==> src/rtl/rr_arb_pkg.sv <==
// Shared types and helpers for the weighted round-robin arbiter.
package rr_arb_pkg;

  typedef enum logic {
    IDLE  = 1'b0,
    GRANT = 1'b1
  } state_t;

  // Default geometry; IDX_W is the index width that matches DEF_REQCNT.
  localparam int DEF_REQCNT = 16;
  localparam int DEF_WGT_W  = 4;
  localparam int IDX_W      = $clog2(DEF_REQCNT);

  // Increment an index modulo n explicitly, so a non-power-of-2 requester
  // count never relies on natural counter overflow.
  function automatic int wrap_inc(input int idx, input int n);
    return (idx + 1 >= n) ? 0 : idx + 1;
  endfunction

  // A weight of zero still buys one transfer per turn.
  function automatic int wgt_nz(input int w);
    return (w == 0) ? 1 : w;
  endfunction

endpackage

==> src/rtl/rr_prio_sel.sv <==
// Rotating-priority finder. It returns the first set request found when
// searching from ptr upward with wrap-around. The mask index, when enabled,
// hides one requester from the search.
module rr_prio_sel
  import rr_arb_pkg::*;
#(
  parameter int REQCNT = DEF_REQCNT,
  parameter int SEL_W  = $clog2(REQCNT)
) (
  input  logic [REQCNT-1:0] req,
  input  logic [SEL_W-1:0]  ptr,
  input  logic              mask_en,
  input  logic [SEL_W-1:0]  mask,
  output logic [SEL_W-1:0]  sel,
  output logic              sel_val
);

  logic [REQCNT-1:0] req_m;

  // Remove the masked requester from the candidate set.
  assign req_m = req & ~(REQCNT'(mask_en) << mask);

  // Walk the candidates in priority order and keep the first hit.
  // NOTE: combinational logic uses blocking assignments, and every output
  // gets a default before the loop so no latch is inferred.
  always_comb begin
    int k;
    sel     = '0;
    sel_val = 1'b0;
    k       = 0;
    for (int i = 0; i < REQCNT; i++) begin
      k = int'(ptr) + i;
      if (k >= REQCNT) k = k - REQCNT;
      if (!sel_val && req_m[k]) begin
        sel     = SEL_W'(k);
        sel_val = 1'b1;
      end
    end
  end

endmodule

==> src/rtl/rr_wgt_arb.sv <==
// Weighted round-robin arbiter with a grant/acknowledge handshake. Each
// acknowledged transfer consumes one credit of the current owner, and the turn
// passes on when the credits run out or the owner withdraws its request.
module rr_wgt_arb
  import rr_arb_pkg::*;
#(
  parameter int REQCNT = DEF_REQCNT,
  parameter int WGT_W  = DEF_WGT_W
) (
  input  logic                      clk_i,
  input  logic                      rst_i,
  input  logic [REQCNT-1:0]         req_i,
  input  logic                      req_val_i,
  input  logic [REQCNT*WGT_W-1:0]   weight_i,
  input  logic                      mode_i,
  input  logic                      ack_i,
  output logic [$clog2(REQCNT)-1:0] req_num_o,
  output logic                      req_num_val_o,
  output logic [REQCNT-1:0]         gnt_oh_o,
  output logic [WGT_W-1:0]          credit_o
);

  localparam int SEL_W = $clog2(REQCNT);

  state_t            state_q;
  logic [SEL_W-1:0]  ptr_q;
  logic [REQCNT-1:0] ereq;
  logic [SEL_W-1:0]  sel_ptr;
  logic [SEL_W-1:0]  sel;
  logic              sel_val;
  logic              in_grant;
  logic              owner_req;
  logic              turn_end;
  logic              do_grant;
  logic              do_regrant;
  logic              do_release;
  logic              do_dec;

  // Credit loaded at the start of a turn. Mode and weights are looked at here
  // only, so a mid-turn change never truncates the running turn.
  function automatic logic [WGT_W-1:0] reload(
    input logic                    mode,
    input logic [REQCNT*WGT_W-1:0] wgt,
    input logic [SEL_W-1:0]        idx
  );
    if (!mode) return WGT_W'(1);
    return WGT_W'(wgt_nz(int'(wgt[int'(idx)*WGT_W +: WGT_W])));
  endfunction

  assign ereq      = req_val_i ? req_i : '0;
  assign in_grant  = (state_q == GRANT);
  assign owner_req = ereq[req_num_o];

  // While granted, the search already starts past the owner and hides it, so
  // the handover at turn end costs no idle cycle.
  assign sel_ptr = in_grant ? SEL_W'(wrap_inc(int'(req_num_o), REQCNT)) : ptr_q;

  rr_prio_sel #(
    .REQCNT (REQCNT),
    .SEL_W  (SEL_W)
  ) u_prio_sel (
    .req     (ereq),
    .ptr     (sel_ptr),
    .mask_en (in_grant),
    .mask    (req_num_o),
    .sel     (sel),
    .sel_val (sel_val)
  );

  // Turn ends on the last credited ack or when the owner withdraws; without an
  // ack and with the request still held, the grant is frozen.
  assign turn_end = in_grant &&
                    (ack_i ? (credit_o == WGT_W'(1) || !owner_req) : !owner_req);

  assign do_grant   = sel_val && (!in_grant || turn_end);
  assign do_regrant = turn_end && !sel_val && owner_req;
  assign do_release = turn_end && !sel_val && !owner_req;
  assign do_dec     = in_grant && !turn_end && ack_i;

  // Arbitration FSM with registered outputs; the pointer moves past the owner
  // at each turn end.
  // NOTE: sequential state uses non-blocking assignments only, so every flop
  // samples the pre-edge value of every other flop.
  always_ff @(posedge clk_i) begin
    if (rst_i) begin
      state_q       <= IDLE;
      ptr_q         <= '0;
      req_num_o     <= '0;
      req_num_val_o <= 1'b0;
      gnt_oh_o      <= '0;
      credit_o      <= '0;
    end else begin
      if (turn_end) ptr_q <= sel_ptr;
      if (do_grant) begin
        state_q       <= GRANT;
        req_num_o     <= sel;
        req_num_val_o <= 1'b1;
        gnt_oh_o      <= REQCNT'(1) << sel;
        credit_o      <= reload(mode_i, weight_i, sel);
      end else if (do_regrant) begin
        credit_o <= reload(mode_i, weight_i, req_num_o);
      end else if (do_release) begin
        state_q       <= IDLE;
        req_num_val_o <= 1'b0;
        gnt_oh_o      <= '0;
        credit_o      <= '0;
      end else if (do_dec) begin
        credit_o <= credit_o - WGT_W'(1);
      end
    end
  end

endmodule
==> config.mk <==
export PLATFORM = asap7
export DESIGN_NAME = rr_wgt_arb
export DESIGN_NICKNAME = d
export VERILOG_FILES = /design/src/rtl/rr_arb_pkg.sv /design/src/rtl/rr_prio_sel.sv /design/src/rtl/rr_wgt_arb.sv
export SDC_FILE = /design/constraint.sdc
export NUM_CORES = 1
export LEC_CHECK = 0
export BUFFER_PORTS_ARGS = -buffer_cell BUFx2_ASAP7_75t_R
export CAP_MARGIN = 20
export CORE_UTILIZATION = 54
export CORNER = BC
export CTS_CLUSTER_SIZE = 12
export DETAILED_ROUTE_END_ITERATION = 16
export PLACE_DENSITY = 0.86
export SLEW_MARGIN = 30
export SYNTH_ARGS = -nofsm -noshare
export SYNTH_HDL_FRONTEND = slang
export SYNTH_SLANG_ARGS = --single-unit
==> constraint.sdc <==
# times in ps, capacitances in fF
create_clock -name clk_i -period 480 [get_ports clk_i]
set_clock_uncertainty 20 [all_clocks]
set_input_delay 0 -clock clk_i [delete_from_list [all_inputs] [get_ports clk_i]]
set_output_delay 0 -clock clk_i [all_outputs]
set_load 0.5 [all_outputs]
==> asap7_excerpts/config.mk <==
# Some lines of asap7/config.mk
# The design's config.mk overrides what is set with ?=.
export DONT_USE_CELLS          = *x1p*_ASAP7* *xp*_ASAP7*
export DONT_USE_CELLS          += SDF* ICG*
export MIN_ROUTING_LAYER       ?= M2
export MIN_CLK_ROUTING_LAYER   ?= M4
export MAX_ROUTING_LAYER       ?= M7
==> asap7_excerpts/tech.lef <==
# Some lines of asap7/lef/asap7_tech_1x_201209.lef
LAYER M1
  TYPE ROUTING ;
  DIRECTION VERTICAL ;
  PITCH 0.036 ;
  WIDTH 0.018 ;
END M1
LAYER M2
  TYPE ROUTING ;
  DIRECTION HORIZONTAL ;
  WIDTH 0.018 ;
  PITCH 0.045 0.036 ;
END M2
LAYER M3
  TYPE ROUTING ;
  DIRECTION VERTICAL ;
  PITCH 0.036 ;
  WIDTH 0.018 ;
END M3
LAYER M4
  TYPE ROUTING ;
  DIRECTION HORIZONTAL ;
  PITCH 0.048 ;
  WIDTH 0.024 ;
END M4
LAYER M5
  TYPE ROUTING ;
  DIRECTION VERTICAL ;
  PITCH 0.048 ;
  WIDTH 0.024 ;
END M5
LAYER M6
  TYPE ROUTING ;
  DIRECTION HORIZONTAL ;
  PITCH 0.064 ;
  WIDTH 0.032 ;
END M6
LAYER M7
  TYPE ROUTING ;
  DIRECTION VERTICAL ;
  PITCH 0.064 ;
  WIDTH 0.032 ;
  TYPE ROUTING ;
  DIRECTION VERTICAL ;
END M7
# Some lines of asap7/lef/asap7sc7p5t_28_R_1x_220121a.lef
SITE asap7sc7p5t
  CLASS CORE ;
  SIZE 0.054 BY 0.270 ;
END asap7sc7p5t
==> asap7_excerpts/setRC.tcl <==
# Some lines of asap7/setRC.tcl
# kohm/um and fF/um, for estimates until the routed wires are extracted.
set_layer_rc -layer M2 -resistance 4.62311E-02 -capacitance 1.84542E-01
set_layer_rc -layer M3 -resistance 3.63251E-02 -capacitance 1.53955E-01
set_layer_rc -layer M4 -resistance 2.03083E-02 -capacitance 1.89434E-01
set_layer_rc -layer M5 -resistance 1.93005E-02 -capacitance 1.71593E-01
set_layer_rc -layer M6 -resistance 1.18619E-02 -capacitance 1.76146E-01
set_layer_rc -layer M7 -resistance 1.25311E-02 -capacitance 1.47030E-01
set_wire_rc -signal -resistance 3.23151E-02 -capacitance 1.73323E-01
set_wire_rc -clock -resistance 5.13971E-02 -capacitance 1.44549E-01
==> asap7_excerpts/cells.lib <==
/* An excerpt, not the whole library; the values are those that the flow read. It holds, for a
   selection of cell families, the type with the most instances after synthesis of run 1. Some cells
   of the worst setup path after layout of run 1 are included. Delay tables are given for some arcs
   of that path. The other tables are samples, cut to their first index points. Units and nominal
   conditions, the same in each file, are given once. Everything else is left out. */
/* asap7/lib/NLDM/asap7sc7p5t_AO_RVT_FF_nldm_211120.lib.gz */
library (asap7sc7p5t_AO_RVT_FF_nldm_211120) {
  delay_model : table_lookup;
  capacitive_load_unit (1,ff);
  leakage_power_unit : "1pW";
  time_unit : "1ps";
  voltage_unit : "1V";
  nom_temperature : 0;
  nom_voltage : 0.77;
  operating_conditions (PVT_0P77V_0C) {
    process : 1;
    temperature : 0;
    voltage : 0.77;
  }
  lu_table_template (delay_template_7x7_x1) {
    variable_1 : input_net_transition;
    variable_2 : total_output_net_capacitance;
  }
  power_lut_template (power_template_7x7_x1) {
    variable_1 : input_transition_time;
    variable_2 : total_output_net_capacitance;
  }
  cell (AO21x1_ASAP7_75t_R) {
    area : 0.08748;
    leakage_power () {
      value : 82.0151;
    }
    pin (Y) {
      direction : output;
      function : "(A1 * A2) + (B)";
      max_capacitance : 46.08;
      timing () {
        related_pin : "A2";
        timing_sense : positive_unate;
        timing_type : combinational;
        cell_fall (delay_template_7x7_x1) {
          index_1 ("5, 10, 20, 40, 80, 160, 320");
          index_2 ("0.72, 1.44, 2.88, 5.76, 11.52, 23.04, 46.08");
          values ( \
            "13.5205, 15.6911, 19.4653, 26.3651, 39.7711, 66.3741, 119.53", \
            "14.8948, 17.0571, 20.8193, 27.7271, 41.1169, 67.7302, 120.902", \
            "17.4909, 19.6835, 23.4778, 30.3877, 43.7983, 70.4115, 123.585", \
            "21.1703, 23.4258, 27.2584, 34.3194, 47.8001, 74.4034, 127.569", \
            "26.5069, 28.8672, 32.8303, 39.9146, 53.4545, 80.2446, 133.423", \
            "34.1768, 36.7735, 40.9373, 48.097, 61.5962, 88.3598, 141.811", \
            "45.7735, 48.6897, 53.2838, 60.7222, 74.4077, 100.927, 154.238" \
          );
        }
      }
      internal_power () {
        related_pin : "B";
        when : "(!A1 * !A2)";
        rise_power (power_template_7x7_x1) {
          index_1 ("5, 10");
          index_2 ("0.72, 1.44, 2.88");
          values ( \
            "0.124563, 0.130423, 0.135505", \
            "0.118582, 0.123404, 0.128664" \
          );
        }
      }
    }
    pin (A1) {
      direction : input;
      capacitance : 0.620008;
    }
    pin (A2) {
      direction : input;
      capacitance : 0.634173;
    }
    pin (B) {
      direction : input;
      capacitance : 0.634463;
    }
  }
}
/* asap7/lib/NLDM/asap7sc7p5t_SIMPLE_RVT_FF_nldm_211120.lib.gz */
library (asap7sc7p5t_SIMPLE_RVT_FF_nldm_250407) {
  lu_table_template (delay_template_7x7) {
    variable_1 : input_net_transition;
    variable_2 : total_output_net_capacitance;
  }
  cell (AND2x2_ASAP7_75t_R) {
    area : 0.08748;
    cell_leakage_power : 91.3895;
    leakage_power () {
      value : 91.3895;
    }
    pin (Y) {
      direction : output;
      function : "(A * B)";
      max_capacitance : 92.16;
    }
    pin (A) {
      direction : input;
      capacitance : 0.565527;
    }
    pin (B) {
      direction : input;
      capacitance : 0.577011;
    }
  }
  cell (NAND2x1_ASAP7_75t_R) {
    area : 0.08748;
    cell_leakage_power : 73.0228;
    leakage_power () {
      value : 73.0228;
    }
    pin (Y) {
      direction : output;
      function : "(!A) + (!B)";
      max_capacitance : 46.08;
    }
    pin (A) {
      direction : input;
      capacitance : 1.07898;
    }
    pin (B) {
      direction : input;
      capacitance : 1.08055;
    }
  }
  cell (OR3x1_ASAP7_75t_R) {
    area : 0.08748;
    cell_leakage_power : 72.8067;
    leakage_power () {
      value : 72.8067;
    }
    pin (Y) {
      direction : output;
      function : "(A) + (B) + (C)";
      max_capacitance : 46.08;
    }
    pin (A) {
      direction : input;
      capacitance : 0.653695;
    }
    pin (B) {
      direction : input;
      capacitance : 0.613187;
    }
    pin (C) {
      direction : input;
      capacitance : 0.646268;
    }
  }
  cell (OR5x1_ASAP7_75t_R) {
    area : 0.11664;
    pin (Y) {
      direction : output;
      function : "(A) + (B) + (C) + (D) + (E)";
      max_capacitance : 46.08;
      timing () {
        related_pin : "E";
        timing_sense : positive_unate;
        timing_type : combinational;
        cell_fall (delay_template_7x7) {
          index_1 ("5, 10, 20, 40, 80, 160, 320");
          index_2 ("0.72, 1.44, 2.88, 5.76, 11.52, 23.04, 46.08");
          values ( \
            "31.5083, 34.6834, 39.835, 48.3359, 63.0679, 90.3514, 143.77", \
            "32.3439, 35.5111, 40.6736, 49.1681, 63.9006, 91.1815, 144.6", \
            "33.7983, 36.968, 42.1233, 50.6051, 65.3382, 92.6386, 146.06", \
            "36.176, 39.3605, 44.5211, 53.0345, 67.7755, 95.0875, 148.482", \
            "39.1863, 42.4702, 47.7857, 56.4203, 71.3412, 98.781, 152.188", \
            "43.464, 46.8916, 52.3713, 61.2829, 76.4368, 104.05, 157.606", \
            "50.9656, 54.6716, 60.5459, 69.905, 85.5438, 113.487, 167.243" \
          );
        }
      }
    }
    pin (A) {
      direction : input;
      capacitance : 0.56734;
    }
    pin (B) {
      direction : input;
      capacitance : 0.522478;
    }
    pin (C) {
      direction : input;
      capacitance : 0.520474;
    }
    pin (D) {
      direction : input;
      capacitance : 0.52088;
    }
    pin (E) {
      direction : input;
      capacitance : 0.561649;
    }
  }
}
* Use of the excerpt's cells after synthesis of run 1
** Instances and area
- AO21x1 :: count 87, total area 7.611 µm²
- AND2x2 :: count 78, total area 6.823 µm²
- NAND2x1 :: count 56, total area 4.899 µm²
- OR3x1 :: count 43, total area 3.762 µm²
- OR5x1 :: count 8, total area 0.933 µm²
- other types (42) :: count 548, total area 65.902 µm²
- all cells :: count 820, total area 89.929 µm²

* Slew, load and delay along the final worst setup path of run 1
Loads are pin plus wire capacitance. Wire resistance can move a delay away from a plain table lookup.
** Launch
- Kind :: reg-to-reg
- Clock arrival at the launching flip-flop :: 41.3 ps
** Arcs
- DFFHQNx1 :: arc CLK -> QN, edges rise -> fall, wire delay to the input 0.0 ps, input slew 16.8 ps, fanout 3, load 3.64 fF, arc delay 47.1 ps, output arrival 88.4 ps
- BUFx6f :: arc A -> Y, edges fall -> fall, wire delay to the input 0.3 ps, input slew 29.3 ps, fanout 7, load 13.09 fF, arc delay 22.1 ps, output arrival 110.7 ps
- INVx6 :: arc A -> Y, edges fall -> rise, wire delay to the input 3.4 ps, input slew 19.6 ps, fanout 6, load 7.85 fF, arc delay 10.4 ps, output arrival 124.5 ps
- BUFx6f :: arc A -> Y, edges rise -> rise, wire delay to the input 0.8 ps, input slew 14.3 ps, fanout 3, load 3.33 fF, arc delay 14.0 ps, output arrival 139.3 ps
- AND3x4 :: arc C -> Y, edges rise -> rise, wire delay to the input 0.7 ps, input slew 7.3 ps, fanout 2, load 2.69 fF, arc delay 20.9 ps, output arrival 160.9 ps
- AOI221x1 :: arc B1 -> Y, edges rise -> fall, wire delay to the input 0.5 ps, input slew 10.4 ps, fanout 3, load 3.21 fF, arc delay 21.9 ps, output arrival 183.3 ps
- OR4x1 :: arc D -> Y, edges fall -> fall, wire delay to the input 0.4 ps, input slew 40.2 ps, fanout 2, load 2.39 fF, arc delay 36.0 ps, output arrival 219.7 ps
- AO21x1 :: arc A2 -> Y, edges fall -> fall, wire delay to the input 0.4 ps, input slew 19.3 ps, fanout 2, load 1.77 fF, arc delay 20.3 ps, output arrival 240.4 ps
- AND3x2 :: arc C -> Y, edges fall -> fall, wire delay to the input 0.2 ps, input slew 12.9 ps, fanout 2, load 1.86 fF, arc delay 16.3 ps, output arrival 256.9 ps
- OR5x1 :: arc E -> Y, edges fall -> fall, wire delay to the input 0.2 ps, input slew 7.9 ps, fanout 3, load 3.17 fF, arc delay 40.9 ps, output arrival 298.0 ps
- BUFx3 :: arc A -> Y, edges fall -> fall, wire delay to the input 0.6 ps, input slew 25.1 ps, fanout 2, load 2.23 fF, arc delay 18.8 ps, output arrival 317.4 ps
- OR3x1 :: arc A -> Y, edges fall -> fall, wire delay to the input 0.5 ps, input slew 8.1 ps, fanout 2, load 1.95 fF, arc delay 22.7 ps, output arrival 340.6 ps
- OR4x1 :: arc B -> Y, edges fall -> fall, wire delay to the input 0.3 ps, input slew 15.2 ps, fanout 2, load 1.39 fF, arc delay 28.4 ps, output arrival 369.3 ps
- AO32x1 :: arc A3 -> Y, edges fall -> fall, wire delay to the input 0.1 ps, input slew 13.5 ps, fanout 2, load 2.66 fF, arc delay 29.6 ps, output arrival 398.9 ps
- BUFx3 :: arc A -> Y, edges fall -> fall, wire delay to the input 0.2 ps, input slew 18.3 ps, fanout 1, load 3.07 fF, arc delay 17.9 ps, output arrival 417.0 ps
- NAND3x2 :: arc C -> Y, edges fall -> rise, wire delay to the input 0.6 ps, input slew 9.2 ps, fanout 2, load 3.71 fF, arc delay 15.6 ps, output arrival 433.2 ps
- BUFx6f :: arc A -> Y, edges rise -> rise, wire delay to the input 0.1 ps, input slew 21.2 ps, fanout 6, load 6.86 fF, arc delay 17.3 ps, output arrival 450.7 ps
- OA21x2 :: arc B -> Y, edges rise -> rise, wire delay to the input 1.2 ps, input slew 11.6 ps, fanout 1, load 1.54 fF, arc delay 17.5 ps, output arrival 469.4 ps
- OA31x2 :: arc A2 -> Y, edges rise -> rise, wire delay to the input 0.2 ps, input slew 9.0 ps, fanout 1, load 0.87 fF, arc delay 19.4 ps, output arrival 489.0 ps
- AO32x1 :: arc B2 -> Y, edges rise -> rise, wire delay to the input 0.1 ps, input slew 8.1 ps, fanout 2, load 3.04 fF, arc delay 24.9 ps, output arrival 514.0 ps
- AND2x2 :: arc A -> Y, edges rise -> rise, wire delay to the input 0.6 ps, input slew 23.5 ps, fanout 1, load 1.53 fF, arc delay 17.9 ps, output arrival 532.5 ps
- OA211x2 :: arc A1 -> Y, edges rise -> rise, wire delay to the input 0.3 ps, input slew 9.1 ps, fanout 1, load 0.91 fF, arc delay 19.5 ps, output arrival 552.3 ps
** At the end point
- Arrival :: 552.4 ps
- Required time :: 494.2 ps
- Path slack :: -58.2 ps

==> results.md, run 1 <==
- Top Ports: 110
- Ratio of cells with drive above 1 in the final layout: 0.526
- CP arrival: 552 ps
- Critical path capture point type: register
- YS warnings: 1
- Die area: 222 sq um
- Root buffer cell: BUFx4
- Post-DP HPWL: 2440 um
- Cell variety after synth: 47
- Highest clock rate: 1860 MHz
- Worst hold path class: in -> reg
- CTS HTree Levels: 2
- Cell count after synthesis: 820
- Fill cells: 584
- Util after Layout: 0.751
- WS Path Type: reg -> reg
- Fraction of registers with async set/reset: 0
- Clock Sinks: 29
- Gr usage total: 0.171
- Critical path required time: 494 ps
- Vias in the first global route: 9781
- Final WL: 3600 um
- Rows: 47
- Antenna diode count: 0
- Tcrit/Tclk final: 1.12
- Synthesis-stage register bit count: 29
- Area Overhead vs Synth: 36.1%
- First-pass GRT wire length: 4970 um
- Post-route DRC: 0
- Synth Area per Inst: 0.110 sq um
- WL/cell: 2.96 um
- Post-synth top flop: DFFHQNx1
- Worst-path maximum fanout: 7
- Largest net degree at the start of global routing: 27
- Length of the first detailed-routing pass in iterations: 4
- Setup WS post-layout: -58.2 ps
- Die height: 14.9 um
- Min Hold Slack: 0.990 ps
- Final GP Congestion: 0.617
- Mapped Area: 89.9 sq um
- Actual slew at the worst max-slew pin: 121 ps
- I/O Buffers: 109
- Final hold vios: 0
- Outcome: finished, violations left
- Fin crit period: 538 ps
- GRT overflow: 0
- Core area: 163 sq um
- Via-to-Cell Ratio: 9.18
- Failing checks: setup timing
- CP startpoint kind: register
- Starting density of the core: 0.551
- # nets final: 1207
- Largest buffer count on any clock path: 2
- Clock slew at reported path FFs: 17 ps
- 1st-iter DRT viols: 416
- CTS tree: built
- Clk Latency, worst-skew pair: 42 ps
- RSZ-0062 raised after global routing: yes
- Slew Limit Headroom: 0.621
- Max Slew Vio Count: 0
- Syn Nets: 905
- Routed via count: 11177
- CTS buffer count: 5
- Post-route ant nets: 0
- Max-Cap Viols: 0
- Final setup violation count: 20
- Seq/Total Area, Yosys: 0.0940
- Die width: 14.9 um
per-stage QoR:
stage                     worst slack [ps]  area (sq um)  instances  setup TNS [ps]
after CTS                            -23.9           121       1209            -203
after global routing                 -58.3           122       1217            -685
after global placement               -31.2           115       1168            -322
after detailed placement             -39.4           115       1168            -466
final                                -58.2           122       1217            -623
after floorplan                      -25.3          90.1        820           -82.7
Yosys cell counts, types with 2 or more instances:
cell / n / area, sq um
NAND2x1: 56 / 4.90
AND3x1: 69 / 6.04
BUFx4f: 2 / 0.233
OA211x2: 33 / 3.85
NOR2x1: 22 / 1.92
XNOR2x1: 3 / 0.525
AOI21x1: 19 / 2.22
AO211x2: 3 / 0.700
AO32x1: 9 / 1.05
OA31x2: 2 / 0.437
AND5x1: 6 / 0.700
INVx1: 34 / 1.49
OA21x2: 33 / 3.37
XNOR2x2: 18 / 2.89
AO21x1: 87 / 7.61
AO221x1: 38 / 5.54
AOI211x1: 8 / 1.40
AO222x2: 4 / 0.700
NAND3x1: 10 / 1.60
AO22x1: 7 / 0.919
AND4x1: 16 / 1.63
OR3x1: 43 / 3.76
BUFx3: 14 / 1.22
AND2x2: 78 / 6.82
OAI21x1: 19 / 2.22
OR4x1: 37 / 3.78
BUFx2: 43 / 3.13
AOI221x1: 5 / 1.02
DFFHQNx1: 29 / 8.46
OR2x2: 17 / 1.49
OR5x1: 8 / 0.933
AO31x2: 6 / 1.40
AND3x2: 2 / 0.204
BUFx6f: 4 / 0.583
OAI22x1: 16 / 2.33
NOR3x1: 9 / 1.44
flip-flops by register name, indices dropped and copies added (netlist names):
| register | cells |
|---|---|
| gnt_oh_o | 16 |
| credit_o | 4 |
| ptr_q | 4 |
| req_num_o | 4 |
| in_grant | 1 |
path summary, 6_finish.rpt:
path                            startpoint                       end  slack (ps)  cells after the start
setup / recovery     in_grant$_SDFFE_PP0P_  credit_o[1]$_SDFFE_PP0P_         -58                     21
hold / removal                weight_i[14]  credit_o[2]$_SDFFE_PP0P_           1                      6
hold reg to reg   gnt_oh_o[1]$_SDFFE_PP0P_  gnt_oh_o[1]$_SDFFE_PP0P_          28                      2
setup reg to reg     in_grant$_SDFFE_PP0P_  credit_o[1]$_SDFFE_PP0P_         -58                     21
cell usage in the layout (no fill, tap or decap), drive strengths merged, types with 19 or more instances in the layout:
master	count
AND2	79
AND3	71
AO21	87
AO221	38
AOI21	19
BUF	366
DFFHQN	29
INV	36
NAND2	57
NOR2	23
OA21	33
OA211	33
OAI21	19
OR3	43
OR4	38
XNOR2	21
worst max-delay path, stage by stage (launching register included):
cell and delay [ps]:
DFFHQNx1 47, BUFx6f 22, INVx6 10, BUFx6f 14, AND3x4 21, AOI221x1 22
OR4x1 36, AO21x1 20, AND3x2 16, OR5x1 41, BUFx3 19, OR3x1 23
OR4x1 28, AO32x1 30, BUFx3 18, NAND3x2 16, BUFx6f 17, OA21x2 18
OA31x2 19, AO32x1 25, AND2x2 18, OA211x2 19
logic make-up (layout without fill, tap and decap cells):
logic type | after synthesis | count (layout) | share of synthesized area
AOI/OAI and AO/OA | 292 | 292 | 0.391
and+or+nand+nor | 378 | 378 | 0.399
buffers and inverters | 99 | 402 | 0.0756
xor gates and xnor gates | 22 | 22 | 0.0399
DFF | 29 | 29 | 0.0940
metal layers:
layer,routed length (um),global-route usage
M7,5,0
M6,9,0
M5,274,0.0577
M4,674,0.0535
M3,1720,0.364
M2,916,0.351
final cells by class:
type / count / area [sq um] / share of cell area
repair buffers: 358 / 32.2 / 0.263
multi-input cells: 692 / 75.9 / 0.620
inverters: 36 / 1.66 / 0.0136
well taps: 94 / 2.74 / 0.0224
flip-flops and latches: 29 / 8.47 / 0.0692
clock buffers: 8 / 1.41 / 0.0116
timing repair:
item	in CTS	in global routing
pin swaps	29	44
setup endpoints to repair	20	20
hold buffers	12	0
hold endpoints to repair	7	0
setup buffers	19	7
cloned	2	1
gates resized for setup	22	23
Power of run 1 is not shown: default switching activity piles up to over one toggle a cycle in this logic, so the estimate is an artifact.
==> run 2, diff against run 1 <==
MAX_ROUTING_LAYER = M5   (was unset)
==> run 2 against run 1 <==
  * The flow still finishes with violations (setup timing)
  * Register-to-register slack better by 8 ps
  * Routed wire length decreased by 1.5%
  * Final area down 2.0%
  * Global-route usage grew 5.9 points
  * Critical path type unchanged
==> results.md, run 2 (synthesis gave the netlist of run 1 again) <==
- Core area: 163 sq um
- Commonest non-fill, non-tap cell in the layout: BUFx3
- Max Slew Vio Count: 0
- 1st-iter DRT viols: 400
- Util after Layout: 0.736
- Slew Limit Headroom: 0.641
- Final setup violation count: 21
- Clk Latency, worst-skew pair: 42 ps
- Highest clock rate: 1890 MHz
- Setup WS post-layout: -50.1 ps
- Final GP Congestion: 0.729
- Layout Cell Area excl Fill: 120 sq um
- Gr usage total: 0.230
- Starting density of the core: 0.551
- Final WL: 3540 um
- Length of the first detailed-routing pass in iterations: 5
- Top Ports: 110
- Fin crit period: 530 ps
- Tcrit/Tclk final: 1.10
- Largest Register: gnt_oh_o
- Max-Cap Viols: 0
- Worst hold path class: in -> reg
- Antenna diode count: 0
- Most frequent cells in the layout: BUFx3, BUFx2, AO21x1
- Routed via count: 11094
- Die height: 14.9 um
- CP arrival: 544 ps
- Post-DP HPWL: 2430 um
- Max FFs per register: 16
- Largest net degree at the start of global routing: 27
- CP startpoint kind: register
- # nets final: 1191
- WS Path Type: reg -> reg
- RSZ-0062 raised after global routing: yes
- Via-to-Cell Ratio: 9.24
- GRT overflow: 0
- Clock Sinks: 29
- Actual slew at the worst max-slew pin: 115 ps
- Final hold vios: 0
- First-pass GRT wire length: 5140 um
- Critical path required time: 494 ps
- Worst-path maximum fanout: 8
- CTS tree: built
- Area after DPL: 115 sq um
- Post-route DRC: 0
- Failing checks: setup timing
- Root buffer cell: BUFx4
- Vias in the first global route: 9765
- CTS HTree Levels: 2
- I/O Buffers: 109
- Clock slew at reported path FFs: 17 ps
- Rows: 47
- Die width: 14.9 um
- Largest buffer count on any clock path: 2
- CTS buffer count: 5
- Ratio of cells with drive above 1 in the final layout: 0.516
- Post-route ant nets: 0
- WL/cell: 2.95 um
- Area Overhead vs Synth: 33.4%
- Outcome: finished, violations left
- Die area: 222 sq um
- Critical path capture point type: register
==> run 2: cell count changes in the layout (fill, tap and decap cells not counted), moves of 2 or more <==
| cell | change |
|---|---|
| AND3x4 | -2 |
| INVx2 | +2 |
| INVx1 | -2 |
| BUFx4f | +3 |
| NAND2x1 | +2 |
| NAND2x2 | -2 |
| AND3x1 | +3 |
| BUFx3 | -10 |
| BUFx6f | -8 |
==> run 2: final timing paths <==
path | startpoint | cells after the start | endpoint | slack (ps)
setup / recovery | req_num_o[1]$_SDFFE_PP0P_ | 19 | credit_o[0]$_SDFFE_PP0P_ | -50
hold / removal | weight_i[14] | 6 | credit_o[2]$_SDFFE_PP0P_ | 0.3
setup reg to reg | req_num_o[1]$_SDFFE_PP0P_ | 19 | credit_o[0]$_SDFFE_PP0P_ | -50
hold reg to reg | gnt_oh_o[4]$_SDFFE_PP0P_ | 2 | gnt_oh_o[4]$_SDFFE_PP0P_ | 29
==> run 2: layer usage <==
metal  share of wire  global-route usage  wire length [um]  vias up
M1                 -                   -                 -     3700
M2              0.25               0.367               893     5426
M3              0.48               0.378              1720     1641
M4              0.20              0.0551               700      327
M5             0.066              0.0548               233        0
M6                 0                   -                 0        0
M7                 0                   -                 0        -
==> run 2: metrics by stage <==
stage	setup WS (ps)	setup TNS, ps	std cells	hold slack (ps)
after CTS	-22.8	-72.1	1194	0.646
after floorplan	-25.3	-82.7	820	-23.7
after global routing	-52.1	-556	1201	1.20
after detailed placement	-32.6	-428	1160	-2.81
after global placement	-25.2	-247	1160	-2.89
final	-50.1	-511	1201	0.346
==> run 2: repair_timing <==
item	4_1_cts	5_1_grt
pin swaps	27	23
hold endpoints to repair	7	0
setup buffers	12	8
cloned	1	0
endpoints found under the setup margin	20	20
hold buffers	13	0
gates resized for setup	24	10
==> run 2: area by class of cell <==
type / instances / area [sq um]
Fill cell: 567 / 43.1
Sequential cell: 29 / 8.46
Inverter: 36 / 1.68
Timing Repair Buffer: 342 / 30.3
Multi-Input combinational cell: 692 / 75.5
Tap cell: 94 / 2.74
Clock buffer: 8 / 1.41
==> run 2: critical path, stage by stage, from the launching register on <==
cell and delay, ps:
DFFHQNx1 44, BUFx6f 19, XOR2x1 22, OA21x2 21, OA21x2 25, XNOR2x2 30
BUFx3 16, OAI21x1 10, AND3x1 18, OR5x1 42, BUFx3 19, OR3x1 22
OR4x1 28, AO32x1 29, AND3x4 26, OA211x2 29, OR4x1 26, AO32x1 28
AOI221x1 16, OA31x2 25
Power of run 2 is left out for the same reason.
